The PDK used here is IHP SG13G2 with a modified .lib file: the timing, capacitance and power values were changed, while the .lef, .gds and wire RC files are unchanged. All results below are for the modified .lib, and differ from what the original PDK gives.

===== config.mk =====
export PLATFORM = ihp-sg13g2
export DESIGN_NAME = dco_popcount
export DESIGN_NICKNAME = d
export VERILOG_FILES = /design/src/rtl/dco_pkg.sv /design/src/rtl/dco_popcount.sv
export SDC_FILE = /design/constraint.sdc
export NUM_CORES = 1
export LEC_CHECK = 0
export BUFFER_PORTS_ARGS = -buffer_cell sg13g2_buf_1
export CORE_MARGIN = 22
export CORE_UTILIZATION = 56
export DETAILED_ROUTE_END_ITERATION = 16
export LIB_FILES = /design/modified/sg13g2_stdcell_typ_1p20V_25C.lib
export PLACE_DENSITY_LB_ADDON = 0.05
export RECOVER_POWER = 100
export SYNTH_ARGS = -nofsm -noshare
export SYNTH_HDL_FRONTEND = slang
export SYNTH_SLANG_ARGS = --single-unit

===== constraint.sdc =====
create_clock -name vclk -period 12.7
set_input_delay 2.54 -clock vclk [all_inputs]
set_output_delay 2.54 -clock vclk [all_outputs]
set_load 0.1 [all_outputs]

===== src/rtl/dco_pkg.sv =====
// Shared constants and the clamped half-period calculation for the DCO model.
package dco_pkg;

  localparam int DCO_CELLS = 132;
  localparam int DCO_CNT_W = 16;
  localparam int DCO_N_W   = 8;

  localparam int DCO_HALF_MAX_DEF  = 200;
  localparam int DCO_HALF_STEP_DEF = 1;
  localparam int DCO_HALF_MIN_DEF  = 2;

  // Clamp to hmin before subtracting so the result never wraps.
  function automatic logic [DCO_CNT_W-1:0] dco_half_calc(
    input logic [DCO_N_W-1:0] n,
    input int                 hmax,
    input int                 hstep,
    input int                 hmin
  );
    int prod;
    prod = int'(n) * hstep;
    if (prod + hmin > hmax) begin
      return DCO_CNT_W'(hmin);
    end
    return DCO_CNT_W'(hmax - prod);
  endfunction

endpackage


===== src/rtl/dco_popcount.sv =====
// Combinational population count of the 132 enable bits as a binary adder tree.
module dco_popcount
  import dco_pkg::*;
(
  input  logic [DCO_CELLS-1:0] bits_i,
  output logic [DCO_N_W-1:0]   count_o
);

  // 2^8 leaves cover all 132 cells; unused leaves are tied to zero.
  localparam int LEVELS = 8;

  for (genvar l = 0; l <= LEVELS; l++) begin : g_lvl
    localparam int W = 256 >> l;
    logic [DCO_N_W-1:0] s [W];
    for (genvar i = 0; i < W; i++) begin : g_node
      if (l == 0) begin : g_leaf
        if (i < DCO_CELLS) begin : g_bit
          assign s[i] = DCO_N_W'(bits_i[i]);
        end else begin : g_pad
          assign s[i] = '0;
        end
      end else begin : g_sum
        assign s[i] = g_lvl[l-1].s[2*i] + g_lvl[l-1].s[2*i+1];
      end
    end
  end

  assign count_o = g_lvl[LEVELS].s[0];

endmodule


===== ihp-sg13g2_excerpts/config.mk =====
# Excerpt of ihp-sg13g2/config.mk
# A value set with ?= is a default, which the design's own settings replace.
export DONT_USE_CELLS += \
sg13g2_lgcp_1 \
sg13g2_sighold \
sg13g2_slgcp_1 \
sg13g2_dfrbp_2
export MIN_ROUTING_LAYER    ?= Metal2
export MAX_ROUTING_LAYER    ?= Metal5

===== ihp-sg13g2_excerpts/tech.lef =====
# Excerpt of ihp-sg13g2/lef/sg13g2_tech.lef
LAYER Metal1
  TYPE ROUTING ;
  DIRECTION HORIZONTAL ;
  PITCH 0.42 ;
  WIDTH 0.16 ;
END Metal1
LAYER Metal2
  TYPE ROUTING ;
  DIRECTION VERTICAL ;
  PITCH 0.48 ;
  WIDTH 0.20 ;
END Metal2
LAYER Metal3
  TYPE ROUTING ;
  DIRECTION HORIZONTAL ;
  PITCH 0.42 ;
  WIDTH 0.20 ;
END Metal3
LAYER Metal4
  TYPE ROUTING ;
  DIRECTION VERTICAL ;
  PITCH 0.48 ;
  WIDTH 0.20 ;
END Metal4
LAYER Metal5
  TYPE ROUTING ;
  DIRECTION HORIZONTAL ;
  PITCH 0.42 ;
  WIDTH 0.20 ;
END Metal5
# Excerpt of ihp-sg13g2/lef/sg13g2_stdcell.lef
SITE CoreSite
  CLASS CORE ;
  SIZE 0.48 BY 3.78 ;
END CoreSite

===== ihp-sg13g2_excerpts/setRC.tcl =====
# Excerpt of ihp-sg13g2/setRC.tcl
# Resistance in kohm and capacitance in pF, per um of wire. Final timing uses extracted values instead.
set_layer_rc -layer Metal2 -resistance 2.53519E-03 -capacitance 1.69121E-04
set_layer_rc -layer Metal3 -resistance 1.54329E-03 -capacitance 1.82832E-04
set_layer_rc -layer Metal4 -resistance 6.31424E-04 -capacitance 1.66454E-04
set_layer_rc -layer Metal5 -resistance 6.84051E-04 -capacitance 8.57431E-05
set_wire_rc -signal -resistance 2.07259E-03 -capacitance 1.73072E-04
set_wire_rc -clock -resistance 2.48603E-03 -capacitance 1.44812E-04

===== ihp-sg13g2_excerpts/modified/cells.lib =====
/* modified .lib (not the original values) */
/* An excerpt, not the whole library; the values are the modified ones that the flow read. It holds,
   for a selection of cell families, the type with the most instances after synthesis of the first
   run. Some cells of the worst setup path after layout of the first run are included. Some of that
   path's arcs have their delay table, with only the index points near the path's slews and loads.
   Where several tables fit an arc's edges, the slowest sets its delay; tables that set no delay on
   this path are left out. The other tables are samples, cut to their first index points. Other
   cells, attributes and tables are omitted. */
/* /design/modified/sg13g2_stdcell_typ_1p20V_25C.lib (modified) */
library (sg13g2_stdcell_typ_1p20V_25C) {
  delay_model : table_lookup;
  capacitive_load_unit (1,pf);
  leakage_power_unit : "1pW";
  time_unit : "1ns";
  voltage_unit : "1V";
  input_threshold_pct_fall : 50;
  input_threshold_pct_rise : 50;
  nom_voltage : 1.2;
  output_threshold_pct_fall : 50;
  output_threshold_pct_rise : 50;
  slew_lower_threshold_pct_fall : 20;
  slew_lower_threshold_pct_rise : 20;
  slew_upper_threshold_pct_fall : 80;
  slew_upper_threshold_pct_rise : 80;
  power_lut_template (POWER_7x7ds1) {
    variable_1 : input_transition_time;
    variable_2 : total_output_net_capacitance;
  }
  lu_table_template (TIMING_DELAY_7x7ds1) {
    variable_1 : input_net_transition;
    variable_2 : total_output_net_capacitance;
  }
  cell (sg13g2_a21oi_1) {
    area : 9.072;
    cell_leakage_power : 50.3699;
    pin (Y) {
      direction : "output";
      function : "!((A1*A2)+B1)";
      internal_power () {
        related_pin : "B1";
        rise_power (POWER_7x7ds1) {
          index_1 ("0.0186, 0.0966, 0.174");
          index_2 ("0.001, 0.0234, 0.039");
          values ( \
            "0.00255754, 0.00306783, 0.00302076", \
            "0.00248975, 0.00278401, 0.00283879", \
            "0.00266538, 0.00269671, 0.00276457" \
          );
        }
      }
    }
    pin (A1) {
      direction : "input";
      capacitance : 0.0030742;
      rise_capacitance : 0.00304564;
      fall_capacitance : 0.00310276;
    }
    pin (A2) {
      direction : "input";
      capacitance : 0.00311048;
      rise_capacitance : 0.00315774;
      fall_capacitance : 0.00306322;
    }
    pin (B1) {
      direction : "input";
      capacitance : 0.00293586;
      rise_capacitance : 0.00300778;
      fall_capacitance : 0.00286395;
    }
  }
  cell (sg13g2_a221oi_1) {
    area : 14.5152;
    pin (Y) {
      direction : "output";
      function : "!((A1*A2)+(B1*B2)+C1)";
      timing () {
        related_pin : "B1";
        timing_sense : negative_unate;
        timing_type : combinational;
        when : "(A1 * !A2 * B2 * !C1)";
        cell_rise (TIMING_DELAY_7x7ds1) {
          index_1 ("0.0186, 0.0966");
          index_2 ("0.001, 0.0234");
          values ( \
            "0.100207, 0.311044", \
            "0.12821, 0.342248" \
          );
        }
      }
    }
    pin (A1) {
      direction : "input";
      capacitance : 0.00302588;
      rise_capacitance : 0.00300008;
      fall_capacitance : 0.00305169;
    }
    pin (A2) {
      direction : "input";
      capacitance : 0.00306252;
      rise_capacitance : 0.00311178;
      fall_capacitance : 0.00301327;
    }
    pin (B1) {
      direction : "input";
      capacitance : 0.00298302;
      rise_capacitance : 0.00297453;
      fall_capacitance : 0.00299151;
    }
    pin (B2) {
      direction : "input";
      capacitance : 0.003081;
      rise_capacitance : 0.00314695;
      fall_capacitance : 0.00301506;
    }
    pin (C1) {
      direction : "input";
      capacitance : 0.00291302;
      rise_capacitance : 0.00299204;
      fall_capacitance : 0.002834;
    }
  }
  cell (sg13g2_and2_1) {
    area : 9.072;
    cell_leakage_power : 81.1899;
    pin (X) {
      direction : "output";
      function : "(A*B)";
      timing () {
        related_pin : "B";
        timing_sense : positive_unate;
        timing_type : combinational;
        cell_fall (TIMING_DELAY_7x7ds1) {
          index_1 ("0.0966, 0.174, 0.3294, 0.6408");
          index_2 ("0.001, 0.0234, 0.039");
          values ( \
            "0.088603, 0.141065, 0.173095", \
            "0.109984, 0.163674, 0.195812", \
            "0.140333, 0.197187, 0.229322", \
            "0.18195, 0.244906, 0.2771" \
          );
        }
      }
    }
    pin (A) {
      direction : "input";
      capacitance : 0.00282224;
      rise_capacitance : 0.00282425;
      fall_capacitance : 0.00282022;
    }
    pin (B) {
      direction : "input";
      capacitance : 0.00281509;
      rise_capacitance : 0.00287434;
      fall_capacitance : 0.00275584;
    }
  }
  cell (sg13g2_buf_1) {
    area : 7.2576;
    cell_leakage_power : 43.0236;
    pin (X) {
      direction : "output";
      function : "A";
      timing () {
        related_pin : "A";
        timing_sense : positive_unate;
        timing_type : combinational;
        cell_rise (TIMING_DELAY_7x7ds1) {
          index_1 ("0.0186, 0.0966, 0.174");
          index_2 ("0.001, 0.0234, 0.039, 0.0648, 0.108, 0.18");
          values ( \
            "0.0501979, 0.116468, 0.16048, 0.233127, 0.354479, 0.55673", \
            "0.083804, 0.15072, 0.194804, 0.267337, 0.388874, 0.591028", \
            "0.104826, 0.172487, 0.216486, 0.289142, 0.410517, 0.612976" \
          );
        }
      }
    }
    pin (A) {
      direction : "input";
      capacitance : 0.00212759;
      rise_capacitance : 0.00215517;
      fall_capacitance : 0.00210001;
    }
  }
  cell (sg13g2_inv_1) {
    area : 5.4432;
    cell_leakage_power : 26.4613;
    pin (Y) {
      direction : "output";
      function : "!(A)";
      timing () {
        related_pin : "A";
        timing_sense : negative_unate;
        timing_type : combinational;
        cell_rise (TIMING_DELAY_7x7ds1) {
          index_1 ("0.0186, 0.0966, 0.174");
          index_2 ("0.001, 0.0234");
          values ( \
            "0.0207703, 0.0857459", \
            "0.0402317, 0.128653", \
            "0.0499539, 0.16264" \
          );
        }
      }
    }
    pin (A) {
      direction : "input";
      capacitance : 0.00381371;
      rise_capacitance : 0.00388254;
      fall_capacitance : 0.00374489;
    }
  }
  cell (sg13g2_mux2_1) {
    area : 18.144;
    cell_leakage_power : 115.779;
    pin (X) {
      direction : "output";
      function : "(!S*A0)+(S*A1)";
      timing () {
        related_pin : "A0";
        timing_sense : positive_unate;
        timing_type : combinational;
        cell_rise (TIMING_DELAY_7x7ds1) {
          index_1 ("0.0186, 0.0966, 0.174");
          index_2 ("0.001, 0.0234, 0.039");
          values ( \
            "0.0847611, 0.160528, 0.208152", \
            "0.122863, 0.198986, 0.246714", \
            "0.14879, 0.225872, 0.273753" \
          );
        }
      }
    }
    pin (A0) {
      direction : "input";
      capacitance : 0.00291958;
      rise_capacitance : 0.00296416;
      fall_capacitance : 0.00287498;
    }
    pin (A1) {
      direction : "input";
      capacitance : 0.00302884;
      rise_capacitance : 0.00307325;
      fall_capacitance : 0.00298444;
    }
    pin (S) {
      direction : "input";
      capacitance : 0.00530283;
      rise_capacitance : 0.00535142;
      fall_capacitance : 0.00525423;
    }
  }
  cell (sg13g2_nand2_1) {
    area : 7.2576;
    cell_leakage_power : 59.3093;
    pin (Y) {
      direction : "output";
      function : "!(A*B)";
    }
    pin (A) {
      direction : "input";
      capacitance : 0.00323224;
      rise_capacitance : 0.00327896;
      fall_capacitance : 0.00318553;
    }
    pin (B) {
      direction : "input";
      capacitance : 0.00333549;
      rise_capacitance : 0.00346755;
      fall_capacitance : 0.00320342;
    }
  }
  cell (sg13g2_nand4_1) {
    area : 10.8864;
    pin (Y) {
      direction : "output";
      function : "!(A*B*C*D)";
      timing () {
        related_pin : "D";
        timing_sense : negative_unate;
        timing_type : combinational;
        cell_fall (TIMING_DELAY_7x7ds1) {
          index_1 ("0.0186, 0.0966, 0.174, 0.3294");
          index_2 ("0.001, 0.0234");
          values ( \
            "0.085445, 0.268717", \
            "0.112058, 0.298685", \
            "0.130295, 0.322839", \
            "0.157065, 0.364635" \
          );
        }
      }
    }
    pin (A) {
      direction : "input";
      capacitance : 0.00321555;
      rise_capacitance : 0.00325077;
      fall_capacitance : 0.00318033;
    }
    pin (B) {
      direction : "input";
      capacitance : 0.00337158;
      rise_capacitance : 0.00347982;
      fall_capacitance : 0.00326333;
    }
    pin (C) {
      direction : "input";
      capacitance : 0.00339256;
      rise_capacitance : 0.00351503;
      fall_capacitance : 0.00327009;
    }
    pin (D) {
      direction : "input";
      capacitance : 0.00335926;
      rise_capacitance : 0.00349582;
      fall_capacitance : 0.00322271;
    }
  }
  cell (sg13g2_nor2_1) {
    area : 7.2576;
    cell_leakage_power : 58.8757;
    pin (Y) {
      direction : "output";
      function : "!(A+B)";
    }
    pin (A) {
      direction : "input";
      capacitance : 0.00374004;
      rise_capacitance : 0.00370498;
      fall_capacitance : 0.00377509;
    }
    pin (B) {
      direction : "input";
      capacitance : 0.00359044;
      rise_capacitance : 0.00368111;
      fall_capacitance : 0.00349977;
    }
  }
  cell (sg13g2_nor4_1) {
    area : 10.8864;
    pin (Y) {
      direction : "output";
      function : "!(A+B+C+D)";
      timing () {
        related_pin : "A";
        timing_sense : negative_unate;
        timing_type : combinational;
        cell_rise (TIMING_DELAY_7x7ds1) {
          index_1 ("0.0186, 0.0966");
          index_2 ("0.001, 0.0234");
          values ( \
            "0.123981, 0.409384", \
            "0.151042, 0.43728" \
          );
        }
      }
    }
    pin (A) {
      direction : "input";
      capacitance : 0.0036737;
      rise_capacitance : 0.00363145;
      fall_capacitance : 0.00371594;
    }
    pin (B) {
      direction : "input";
      capacitance : 0.00369369;
      rise_capacitance : 0.00368246;
      fall_capacitance : 0.00370491;
    }
    pin (C) {
      direction : "input";
      capacitance : 0.00365597;
      rise_capacitance : 0.00367299;
      fall_capacitance : 0.00363893;
    }
    pin (D) {
      direction : "input";
      capacitance : 0.00348409;
      rise_capacitance : 0.00359709;
      fall_capacitance : 0.0033711;
    }
  }
  cell (sg13g2_o21ai_1) {
    area : 9.072;
    cell_leakage_power : 93.7136;
    pin (Y) {
      direction : "output";
      function : "!((A1+A2)*B1)";
      timing () {
        related_pin : "A1";
        timing_sense : negative_unate;
        timing_type : combinational;
        cell_rise (TIMING_DELAY_7x7ds1) {
          index_1 ("0.0186, 0.0966");
          index_2 ("0.001, 0.0234, 0.039");
          values ( \
            "0.0601573, 0.201264, 0.297886", \
            "0.0858135, 0.230429, 0.327305" \
          );
        }
      }
      internal_power () {
        related_pin : "B1";
        rise_power (POWER_7x7ds1) {
          index_1 ("0.0186, 0.0966");
          index_2 ("0.001, 0.0234");
          values ( \
            "0.0024166, 0.00314943", \
            "0.00219775, 0.00281263" \
          );
        }
      }
    }
    pin (A1) {
      direction : "input";
      capacitance : 0.00320297;
      rise_capacitance : 0.00329097;
      fall_capacitance : 0.00311497;
    }
    pin (A2) {
      direction : "input";
      capacitance : 0.00317357;
      rise_capacitance : 0.00335116;
      fall_capacitance : 0.00299598;
    }
    pin (B1) {
      direction : "input";
      capacitance : 0.00304915;
      rise_capacitance : 0.00313464;
      fall_capacitance : 0.00296366;
    }
  }
  cell (sg13g2_or2_1) {
    area : 9.072;
    cell_leakage_power : 74.6817;
    pin (X) {
      direction : "output";
      function : "(A+B)";
    }
    pin (A) {
      direction : "input";
      capacitance : 0.00222187;
      rise_capacitance : 0.00221337;
      fall_capacitance : 0.00223037;
    }
    pin (B) {
      direction : "input";
      capacitance : 0.00206741;
      rise_capacitance : 0.00211406;
      fall_capacitance : 0.00202074;
    }
  }
  cell (sg13g2_or3_1) {
    area : 12.7008;
    pin (X) {
      direction : "output";
      function : "(A+B+C)";
      timing () {
        related_pin : "C";
        timing_sense : positive_unate;
        timing_type : combinational;
        cell_rise (TIMING_DELAY_7x7ds1) {
          index_1 ("0.174, 0.3294");
          index_2 ("0.001, 0.0234, 0.039");
          values ( \
            "0.144275, 0.229531, 0.284125", \
            "0.184351, 0.273986, 0.32781" \
          );
        }
      }
    }
    pin (A) {
      direction : "input";
      capacitance : 0.00233481;
      rise_capacitance : 0.00234433;
      fall_capacitance : 0.00232529;
    }
    pin (B) {
      direction : "input";
      capacitance : 0.00227487;
      rise_capacitance : 0.00230794;
      fall_capacitance : 0.00224179;
    }
    pin (C) {
      direction : "input";
      capacitance : 0.00216277;
      rise_capacitance : 0.00224945;
      fall_capacitance : 0.0020761;
    }
  }
  cell (sg13g2_xnor2_1) {
    area : 14.5152;
    cell_leakage_power : 89.5928;
    pin (Y) {
      direction : "output";
      function : "!(A^B)";
      internal_power () {
        related_pin : "B";
        rise_power (POWER_7x7ds1) {
          index_1 ("0.0186, 0.0966");
          index_2 ("0.001, 0.0234, 0.039");
          values ( \
            "0.0102615, 0.0102189, 0.00998606", \
            "0.00982654, 0.0100299, 0.00998048" \
          );
        }
      }
    }
    pin (A) {
      direction : "input";
      capacitance : 0.00522826;
      rise_capacitance : 0.00525913;
      fall_capacitance : 0.0051974;
    }
    pin (B) {
      direction : "input";
      capacitance : 0.00473213;
      rise_capacitance : 0.00475194;
      fall_capacitance : 0.00471232;
    }
  }
  cell (sg13g2_xor2_1) {
    area : 14.5152;
    pin (X) {
      direction : "output";
      function : "(A^B)";
      timing () {
        related_pin : "A";
        timing_sense : positive_unate;
        timing_type : combinational;
        when : "!B";
        cell_rise (TIMING_DELAY_7x7ds1) {
          index_1 ("0.0966, 0.174, 0.3294");
          index_2 ("0.001, 0.0234, 0.039, 0.0648");
          values ( \
            "0.122833, 0.273267, 0.37573, 0.544217", \
            "0.150982, 0.300701, 0.402963, 0.571631", \
            "0.192477, 0.341374, 0.443372, 0.611833" \
          );
        }
      }
      timing () {
        related_pin : "A";
        timing_sense : non_unate;
        timing_type : combinational;
        cell_rise (TIMING_DELAY_7x7ds1) {
          index_1 ("0.0966, 0.174, 0.3294, 0.6408");
          index_2 ("0.001, 0.0234, 0.039");
          values ( \
            "0.0986937, 0.252857, 0.355303", \
            "0.11848, 0.284342, 0.387645", \
            "0.144367, 0.33975, 0.449408", \
            "0.174523, 0.428403, 0.555421" \
          );
        }
      }
    }
    pin (A) {
      direction : "input";
      capacitance : 0.0053431;
      rise_capacitance : 0.00540669;
      fall_capacitance : 0.0052795;
    }
    pin (B) {
      direction : "input";
      capacitance : 0.00477612;
      rise_capacitance : 0.0048516;
      fall_capacitance : 0.00470064;
    }
  }
}

(results with the modified .lib)
# Use of the excerpt's cells after synthesis of the first run
[synth_cell_usage]
columns = ["lib_cell", "count", "area_um2"]
rows = [
  ["xnor2_1", 173, 2511.1],
  ["o21ai_1", 100, 907.2],
  ["nand2_1", 96, 696.7],
  ["nor2_1", 85, 616.9],
  ["a21oi_1", 77, 698.5],
  ["xor2_1", 53, 769.3],
  ["buf_1", 49, 355.6],
  ["and2_1", 46, 417.3],
  ["or2_1", 43, 390.1],
  ["inv_1", 39, 212.3],
  ["nor4_1", 26, 283.0],
  ["a221oi_1", 25, 362.9],
  ["nand4_1", 25, 272.2],
  ["or3_1", 13, 165.1],
  ["mux2_1", 10, 181.4],
  ["other types (18)", 204, 2303.3],
  ["total", 1064, 11143.0],
]

# Slew, load and delay along the final worst setup path of the first run
# With extracted wires. A load is pins plus wire; the timer also models wire resistance, so a delay can differ from the table's value at that load.
[layout_launch]
path_kind = "in2out"
input_arrival_ns = 2.5400
[layout_arcs]
columns = ["lib_cell", "arc", "edge_in_out", "input_wire_delay_ns", "input_slew_ns", "load_pF", "arc_delay_ns"]
rows = [
  ["buf_1", "A -> X", "rise -> rise", 0.0000, 0.0001, 0.0220, 0.1042],
  ["xor2_1", "A -> X", "rise -> rise", 0.0002, 0.0977, 0.0317, 0.3281],
  ["xor2_1", "B -> X", "rise -> rise", 0.0004, 0.3185, 0.0363, 0.4153],
  ["nor3_1", "B -> Y", "rise -> fall", 0.0004, 0.3736, 0.0051, 0.1277],
  ["nor4_1", "A -> Y", "fall -> rise", 0.0000, 0.0921, 0.0052, 0.2036],
  ["nand4_1", "D -> Y", "rise -> fall", 0.0000, 0.1641, 0.0058, 0.1687],
  ["xor2_1", "A -> X", "fall -> rise", 0.0000, 0.1129, 0.0116, 0.1766],
  ["xnor2_1", "A -> Y", "rise -> rise", 0.0002, 0.1393, 0.0106, 0.1722],
  ["xnor2_1", "A -> Y", "rise -> rise", 0.0001, 0.1368, 0.0108, 0.1725],
  ["xnor2_1", "A -> Y", "rise -> rise", 0.0001, 0.1410, 0.0184, 0.2293],
  ["xnor2_1", "A -> Y", "rise -> rise", 0.0001, 0.2060, 0.0122, 0.2037],
  ["xor2_1", "B -> X", "rise -> fall", 0.0000, 0.1593, 0.0196, 0.2092],
  ["nor4_1", "C -> Y", "fall -> rise", 0.0003, 0.1782, 0.0055, 0.2079],
  ["nor3_1", "B -> Y", "rise -> fall", 0.0001, 0.1738, 0.0057, 0.0959],
  ["nor4_1", "B -> Y", "fall -> rise", 0.0001, 0.0616, 0.0139, 0.2977],
  ["xor2_1", "A -> X", "rise -> rise", 0.0001, 0.3011, 0.0198, 0.3099],
  ["or3_1", "C -> X", "rise -> rise", 0.0002, 0.2423, 0.0075, 0.1872],
  ["nand3b_1", "B -> Y", "rise -> fall", 0.0000, 0.0580, 0.0209, 0.1993],
  ["and2_1", "B -> X", "fall -> fall", 0.0002, 0.1996, 0.0123, 0.1422],
  ["a221oi_1", "B1 -> Y", "fall -> rise", 0.0000, 0.0464, 0.0064, 0.1615],
  ["xnor2_1", "B -> Y", "rise -> rise", 0.0001, 0.1566, 0.0024, 0.1371],
  ["buf_1", "A -> X", "rise -> rise", 0.0000, 0.0836, 0.1024, 0.3660],
]
[layout_capture]
arrival_ns = 7.1605
t_required_ns = 10.1600
slack_ns = 2.9995

(results with the modified .lib)
==> flow_summary.json, run 1 <==
{
  "status": "finished clean",
  "overflow": 0,
  "wl_metal3_um": 9809,
  "fillers": 1229,
  "wirelength_um": 21880,
  "relSlewSlack_pct": 81.48,
  "worstSetupEndpointType": "primary output",
  "tap-cell-count": 0,
  "critPathKind": "input pin to primary output",
  "hold_depth": 5,
  "crit_slowest_cell": "xor2_1",
  "synth.cell_area_um2": 11140,
  "cp-start-kind": "input pin",
  "core_um2": 19670,
  "drc_errors": 0,
  "wl_metal2_um": 11670,
  "hold_end": "count_o[1]",
  "cpPeakStageDelay_ns": 0.42,
  "initial_utilization_pct": 56.66,
  "ant_nets": 0,
  "hp-class": "input pin to primary output",
  "worstPathRequired_ns": 10.16,
  "viasPerCell": 6.032,
  "cts_resized": 0,
  "syn_inst": 1064,
  "yosys_warnings": 0,
  "antenna_found_initial": 0,
  "place_congestion": 0.5496,
  "ff_latch_area_um2": 0,
  "drtPass1Iterations": 4,
  "finalMaxSlewViolations": 0,
  "dieHeight_um": 185.1,
  "antenna_cells": 0,
  "wl_per_cell_um": 18.96,
  "tns_ns": 0,
  "rsz0062_at_grt": "no",
  "row_count": 37,
  "area.growth.synth_to_final_pct": 5.096,
  "vias": 6961,
  "nNetsFinal": 1288,
  "cp_max_fo": 8,
  "grt_pass1_vias": 6696,
  "cp_top_family": "XOR/XNOR gates",
  "period_needed_ns": 9.701,
  "cts_setup_buffers": 0,
  "hpwlAfterDp_um": 19250,
  "setup_viol": 0,
  "drv_fanout": 0,
  "avgSynthCellArea_um2": 10.47,
  "cap_viol_max_count": 0,
  "seq_cells": 0,
  "crit_buf_inv": 2,
  "dp_cells": 1154,
  "ioPinCount": 140,
  "postCtsHoldBufs": 0,
  "drtIter0Drc": 364,
  "io_buffers": 140,
  "ys_types": 33,
  "worst_pin_slew_ns": 0.4643,
  "nClkBuffers": 0,
  "grt_max_degree": 9,
  "yosysSeqAreaShare_pct": 0,
  "hp-start": "bits_i[4]",
  "die_w_um": 185.1,
  "routed-wl-metal4_um": 398,
  "grt_usage_pct": 8.184,
  "arrival_ns": 7.16,
  "syn-num-nets": 1196,
  "worstPathCellList": "buf_1 > xor2_1 > xor2_1 > nor3_1 > nor4_1 > nand4_1 > xor2_1 > xnor2_1 > xnor2_1 > xnor2_1 > xnor2_1 > xor2_1 > nor4_1 > nor3_1 > nor4_1 > xor2_1 > or3_1 > nand3b_1 > and2_1 > a221oi_1 > xnor2_1 > buf_1",
  "fmax_ghz": 0.1031,
  "hold_viol": 0,
  "die_area_um2": 34250,
  "post-route-period-util_pct": 76.38,
  "grt_pass1_wl_um": 35550,
  "multi_input_area_um2": 10370,
  "drive_above_1_share_pct": 0.4333,
  "topRoutingLayerUsed": "Metal4",
  "final_cells": 1154
}
worst max-delay path by stage:
stage	startpoint	endpoint	slack, ns	cells past startpoint
finish	bits_i[115]	count_o[4]	3.00	22
global placement	bits_i[115]	count_o[6]	3.21	21
floorplan	bits_i[25]	count_o[7]	3.36	21
global route	bits_i[115]	count_o[4]	2.45	22
CTS	bits_i[115]	count_o[6]	3.00	21
detailed placement	bits_i[115]	count_o[6]	3.04	21
routing by layer:
metal	vias up	track usage, %
Metal1	3869	-
Metal2	2999	20.35
Metal3	93	13.21
Metal4	0	0
Metal5	-	0
cell type report:
type                       instances  area share (%)
multi-input combinational        960           88.58
timing repair buffer             155           9.605
inverter                          39           1.813
cells by family (layout without fill, tap and decap cells):
kind of cell,Yosys count,after routing,share of synthesized area (%)
buffers and inverters,104,194,6.806
AOI/OAI and AO/OA,272,272,25.23
and+or+nand+nor,452,452,36.90
muxes,10,10,1.628
xor gates and xnor gates,226,226,29.44
placed cells by master, fill, tap and decap left out, drive strengths merged, types with 12 or more instances in the layout:
cell type / Yosys / layout
xnor2: 173 / 173
buf: 65 / 155
o21ai: 100 / 100
nand2: 96 / 96
nor2: 86 / 86
a21oi: 79 / 79
xor2: 53 / 53
and2: 46 / 46
or2: 43 / 43
a21o: 41 / 41
inv: 39 / 39
a22oi: 27 / 27
nor4: 27 / 27
nor3: 26 / 26
a221oi: 25 / 25
nand4: 25 / 25
nand2b: 25 / 25
nand3: 24 / 24
and3: 15 / 15
or3: 13 / 13
and4: 12 / 12
per-stage QoR:
step / instance area [um^2] / setup WS, ns / hold WS (ns) / util (%)
finish: 11710 / 2.999 / 5.660 / 59.54
global route: 11710 / 2.447 / 5.710 / 59.54
CTS: 11720 / 3.002 / 5.670 / 59.60
detailed placement: 11720 / 3.044 / 5.669 / 59.60
global placement: 11720 / 3.205 / 5.671 / 59.60
floorplan: 11140 / 3.364 / 5.586 / -
Yosys cell counts:
cell	instances	area share [%]
a21o_1	41	4.7
and3_1	15	1.7
or2_1	43	3.5
buf_1	49	3.2
a22oi_1	27	2.6
nand2_1	96	6.3
a21oi_2	2	0.26
nor4_1	26	2.5
nor2b_1	4	0.33
inv_1	39	1.9
nand2b_1	24	2.0
nor2_2	1	0.098
a221oi_1	25	3.3
nand3_1	24	2.0
and4_1	12	1.6
nor2_1	85	5.5
nand4_1	25	2.4
buf_4	3	0.39
or3_1	13	1.5
nor3_2	1	0.15
and2_1	46	3.7
a21oi_1	77	6.3
nand3b_1	1	0.11
buf_2	11	0.90
nand2b_2	1	0.13
xnor2_1	173	23
or4_1	9	1.2
xor2_1	53	6.9
mux2_1	10	1.6
buf_8	2	0.42
nor4_2	1	0.20
o21ai_1	100	8.1
nor3_1	25	2.0
tightest hold or removal path, stage by stage:
cell and delay [ns]:
buf_1 0.08, inv_1 0.06, a221oi_1 0.08, xnor2_1 0.06, buf_1 0.30
Power of run 1 is left out: the tool's default activity adds up to more than one toggle a clock period on the data nets, which glitch-free logic cannot reach.
==> inputs of run 2 (changes only) <==
Settings changed: ABC_AREA from default to 1, CORE_UTILIZATION 56 to 54.
Clock period 12.7 ns to 8.3 ns, I/O delays scaled along.
(results with the modified .lib)
==> run 2 against run 1 <==
Via count is 17% lower. Cell count up 1.4%. Worst hold slack worse by 1.9 ns. Sequential share of layout area did not move. Critical path depth up 19. First-iteration DRC count is 63% lower. Final area shrank 14%. Global-route usage shrank 0.78 points. Core utilization increased by 1.0 points. Synthesized cell count fell by 2.6%.
==> flow_summary.json, run 2 <==
{
  "status": "finished clean",
  "cts_resized": 0,
  "period_needed_ns": 7.535,
  "mostFrequentLayoutCells": "nand2_1 (368), nand3_1 (151), inv_1 (143), buf_1 (140), xnor2_1 (88)",
  "cpPeakStageDelay_ns": 0.35,
  "crit_top_cell": "nand2_1",
  "rsz0062_at_grt": "no",
  "io_buffers": 140,
  "grt_pass1_wl_um": 28740,
  "avgSynthCellArea_um2": 8.879,
  "drtPass1Iterations": 4,
  "wirelength_um": 16900,
  "ff_latch_area_um2": 0,
  "synth.largest_area_cell": "nand2_1",
  "die_area_um2": 30460,
  "post-route-period-util_pct": 90.79,
  "yosysTopAreaCellShare_pct": 28.56,
  "antenna_cells": 0,
  "drtIter0Drc": 136,
  "finalMaxSlewViolations": 0,
  "ant_nets": 0,
  "yosys_warnings": 0,
  "cap_viol_max_count": 0,
  "drive_above_1_share_pct": 2.906,
  "hp-class": "input pin to primary output",
  "tns_ns": 0,
  "core_um2": 16720,
  "die_w_um": 174.5,
  "seq_cells": 0,
  "holdWs_ns": 3.783,
  "drc_errors": 0,
  "cp-start-kind": "input pin",
  "nNetsFinal": 1304,
  "critPathKind": "input pin to primary output",
  "row_count": 34,
  "synth_area_leaders": "nand2_1 (29%), nand3_1 (15%), xnor2_1 (14%), xor2_1 (11%), inv_1 (8.5%)",
  "postCtsHoldBufs": 0,
  "wl_metal3_um": 6853,
  "area.growth.synth_to_final_pct": 10.10,
  "vias": 5785,
  "wl_per_cell_um": 14.45,
  "syn-num-nets": 1168,
  "syn_inst": 1036,
  "antenna_found_initial": 0,
  "dp_cells": 1170,
  "routed-wl-metal4_um": 89,
  "grt_usage_pct": 7.407,
  "nClkBuffers": 0,
  "relSlewSlack_pct": 81.99,
  "ioPinCount": 140,
  "setup_viol": 0,
  "overflow": 0,
  "worstPathRequired_ns": 6.64,
  "yosys-top-cells-count": "nand2_1 (362), nand3_1 (151), inv_1 (143)",
  "hpwlAfterDp_um": 15740,
  "cts_setup_buffers": 0,
  "wl_metal2_um": 9960,
  "viasPerCell": 4.944,
  "postLayoutCoreUtil_pct": 60.58,
  "dieHeight_um": 174.5,
  "initial_utilization_pct": 55.02,
  "yosysMostFrequentCell": "nand2_1",
  "cp_max_fo": 5,
  "fmax_ghz": 0.1327,
  "synth.cell_area_um2": 9199,
  "drv_fanout": 0,
  "fillers": 1120,
  "place_congestion": 0.5318,
  "layout_commonest_cell": "nand2_1",
  "arrival_ns": 5.88,
  "tap-cell-count": 0,
  "ys_types": 21,
  "yosysSeqAreaShare_pct": 0,
  "hold_viol": 0,
  "final_cells": 1170,
  "worst_pin_slew_ns": 0.4515,
  "worstSetupEndpointType": "primary output",
  "grt_pass1_vias": 5700,
  "grt_max_degree": 6,
  "crit_slowest_cell": "buf_1"
}
## run 2: cell count changes after synthesis, sizes merged, moves of 61 or more
cell and change:
nand2 +302, nand3 +127, inv +107, xnor2 -85, nor2 -70, o21ai -61
## run 2: cell type report
cell class	count	area [um^2]	share of cell area, %
inverters	146	800.2	7.900
multi-input cells	884	8312	82.07
repair buffers	140	1016	10.03
## run 2: layer usage
layer	vias to the layer above	share of wire, %	track usage (%)
Metal3	39	41	11.60
Metal2	2252	59	18.87
Metal1	3494	-	-
Metal4	0	0.53	0
Metal5	-	0	0
## run 2: path summary, 6_finish.rpt
path / from / end / slack (ns) / depth (start not counted)
worst min-delay path: bits_i[2] / count_o[0] / 3.78 / 4
worst max-delay path: bits_i[5] / count_o[6] / 0.76 / 41
## run 2: logic make-up after synthesis
| logic type | Yosys count | share of synthesized area [%] |
|---|---|---|
| and+or+nand+nor | 634 | 56.00 |
| AOI/OAI and AO/OA | 93 | 9.882 |
| xor gates and xnor gates | 157 | 24.77 |
| buffers and inverters | 152 | 9.349 |
## run 2: stage by stage
stage	area, um^2	worst slack (ns)
after floorplan	9199	0.6270
after global routing	10130	0.1936
after CTS	10160	0.8141
after global placement	10160	0.9469
after detailed placement	10160	0.8275
final	10130	0.7645
## run 2: worst max-delay path: cells and delay by family
family / cells / cell delay [ns]
xor gates and xnor gates: 2 / 0.38
AOI/OAI and AO/OA: 1 / 0.19
and+or+nand+nor: 35 / 3.12
buffers and inverters: 3 / 0.51
Power of run 2 is left out for the same reason.
==> inputs of run 3 (changes only) <==
Settings changed: GPL_ROUTABILITY_DRIVEN from default to 0.
Clock period 8.3 ns to 6.13 ns, I/O delays scaled along.
(results with the modified .lib)
==> run 3 against run 2 <==
The flow now finishes with violations (negative setup slack). Global-route usage is 0.69 points higher. Worst hold slack worse by 1.0 ns. Clock-buffer cell count stayed put. Flip-flop and latch count stayed put. Cell count is 13% higher. Die area stayed put. Non-clock buffer count is 150 higher. Wire length is 17% higher. Sequential share of layout area stayed put. First-iteration DRC count is 43% higher.
==> flow_summary.json, run 3 (synthesis results as in run 2) <==
{
  "worstPathRequired_ns": 4.90,
  "mostFrequentLayoutCells": "nand2_1 (297), buf_1 (262), nand3_1 (151), inv_1 (137), nand2_2 (101)",
  "wirelength_um": 19860,
  "rsz0062_at_grt": "yes",
  "holdWs_ns": 2.772,
  "worst_pin_slew_ns": 0.2104,
  "post-route-period-util_pct": 103.8,
  "worstSetupEndpointType": "primary output",
  "relSlewSlack_pct": 91.61,
  "multi_input_area_um2": 8678,
  "crit_top_cell": "xor2_1",
  "wl_per_cell_um": 15.04,
  "hpwlAfterDp_um": 16120,
  "grt_pass1_vias": 6149,
  "seq_cells": 0,
  "fillers": 985,
  "cap_viol_max_count": 0,
  "postCtsHoldBufs": 0,
  "drc_errors": 0,
  "postLayoutCoreUtil_pct": 70.74,
  "antenna_found_initial": 0,
  "viasPerCell": 4.952,
  "vias": 6537,
  "overflow": 0,
  "drtPass1Iterations": 4,
  "critPathKind": "input pin to primary output",
  "setup_viol": 5,
  "dieHeight_um": 174.5,
  "die_w_um": 174.5,
  "cp_max_fo": 5,
  "grt_pass1_wl_um": 31390,
  "antenna_cells": 0,
  "initial_utilization_pct": 55.02,
  "die_area_um2": 30460,
  "fmax_ghz": 0.1572,
  "drv_fanout": 0,
  "area.growth.synth_to_final_pct": 28.56,
  "row_count": 34,
  "nNetsFinal": 1454,
  "grt_usage_pct": 8.101,
  "setup_slack_ns": -0.2324,
  "tns_ns": -0.7207,
  "drtIter0Drc": 194,
  "finalMaxSlewViolations": 0,
  "arrival_ns": 5.14,
  "cp-start-kind": "input pin",
  "final_design_area_no_fill_um2": 11830,
  "crit_slowest_cell": "xor2_1",
  "hp-class": "input pin to primary output",
  "nClkBuffers": 0,
  "ff_latch_area_um2": 0,
  "tap-cell-count": 0,
  "status": "complete, but fails checks",
  "grt_max_degree": 6,
  "ioPinCount": 140,
  "io_buffers": 140,
  "ant_nets": 0,
  "cpPeakStageDelay_ns": 0.21,
  "core_um2": 16720,
  "period_needed_ns": 6.362,
  "place_area_um2": 10530,
  "violations": "negative setup slack",
  "layout_commonest_cell": "nand2_1",
  "drive_above_1_share_pct": 11.97,
  "hold_viol": 0
}
==> run 3: cell types whose count changed in the layout (fill, tap and decap cells not counted), moves of 2 or more <==
cell and delta:
a21oi_1 -17, a21oi_2 +17, buf_1 +122, buf_2 +15
buf_4 +4, buf_8 +8, inv_1 -6, inv_2 +4
inv_4 +2, nand2_1 -71, nand2_2 +71
==> run 3: per-layer routing <==
metal   global-route usage, %  up-vias  wire length (um)
Metal2                  21.07     2663             11780
Metal3                  12.30       81              7699
Metal1                      -     3793                 -
Metal5                      0        -                 0
Metal4                0.07431        0               374
==> run 3: layout make-up <==
class                      instances  area share [%]
multi-input combinational        884           73.38
inverter                         146           6.919
timing repair buffer             290           19.70
==> run 3: repair_timing <==
| action | CTS | global route |
|---|---|---|
| setup endpoints to repair | 4 | 8 |
| pin swaps | 63 | 115 |
| resized for setup | 40 | 71 |
| setup buffers | 70 | 54 |
==> run 3: through the flow <==
stage	setup slack, ns	cells
2_1_floorplan	-0.1979	1036
3_3_place_gp	-0.03778	1206
3_5_place_dp	-0.1082	1206
4_1_cts	0.002289	1275
5_1_grt	-0.5108	1320
6_report	-0.2324	1320
==> run 3: worst max-delay path, delay by kind of cell <==
kind	cells	cell delay, ns
compound gates	4	0.48
xor+xnor	8	1.44
buf+inv	10	0.89
simple gates	11	1.09
==> run 3: final timing paths <==
kind	start	endpoint	slack [ns]	cells after the start
max	bits_i[1]	count_o[7]	-0.23	33
min	bits_i[2]	count_o[0]	2.77	4
Power of run 3 is left out for the same reason.
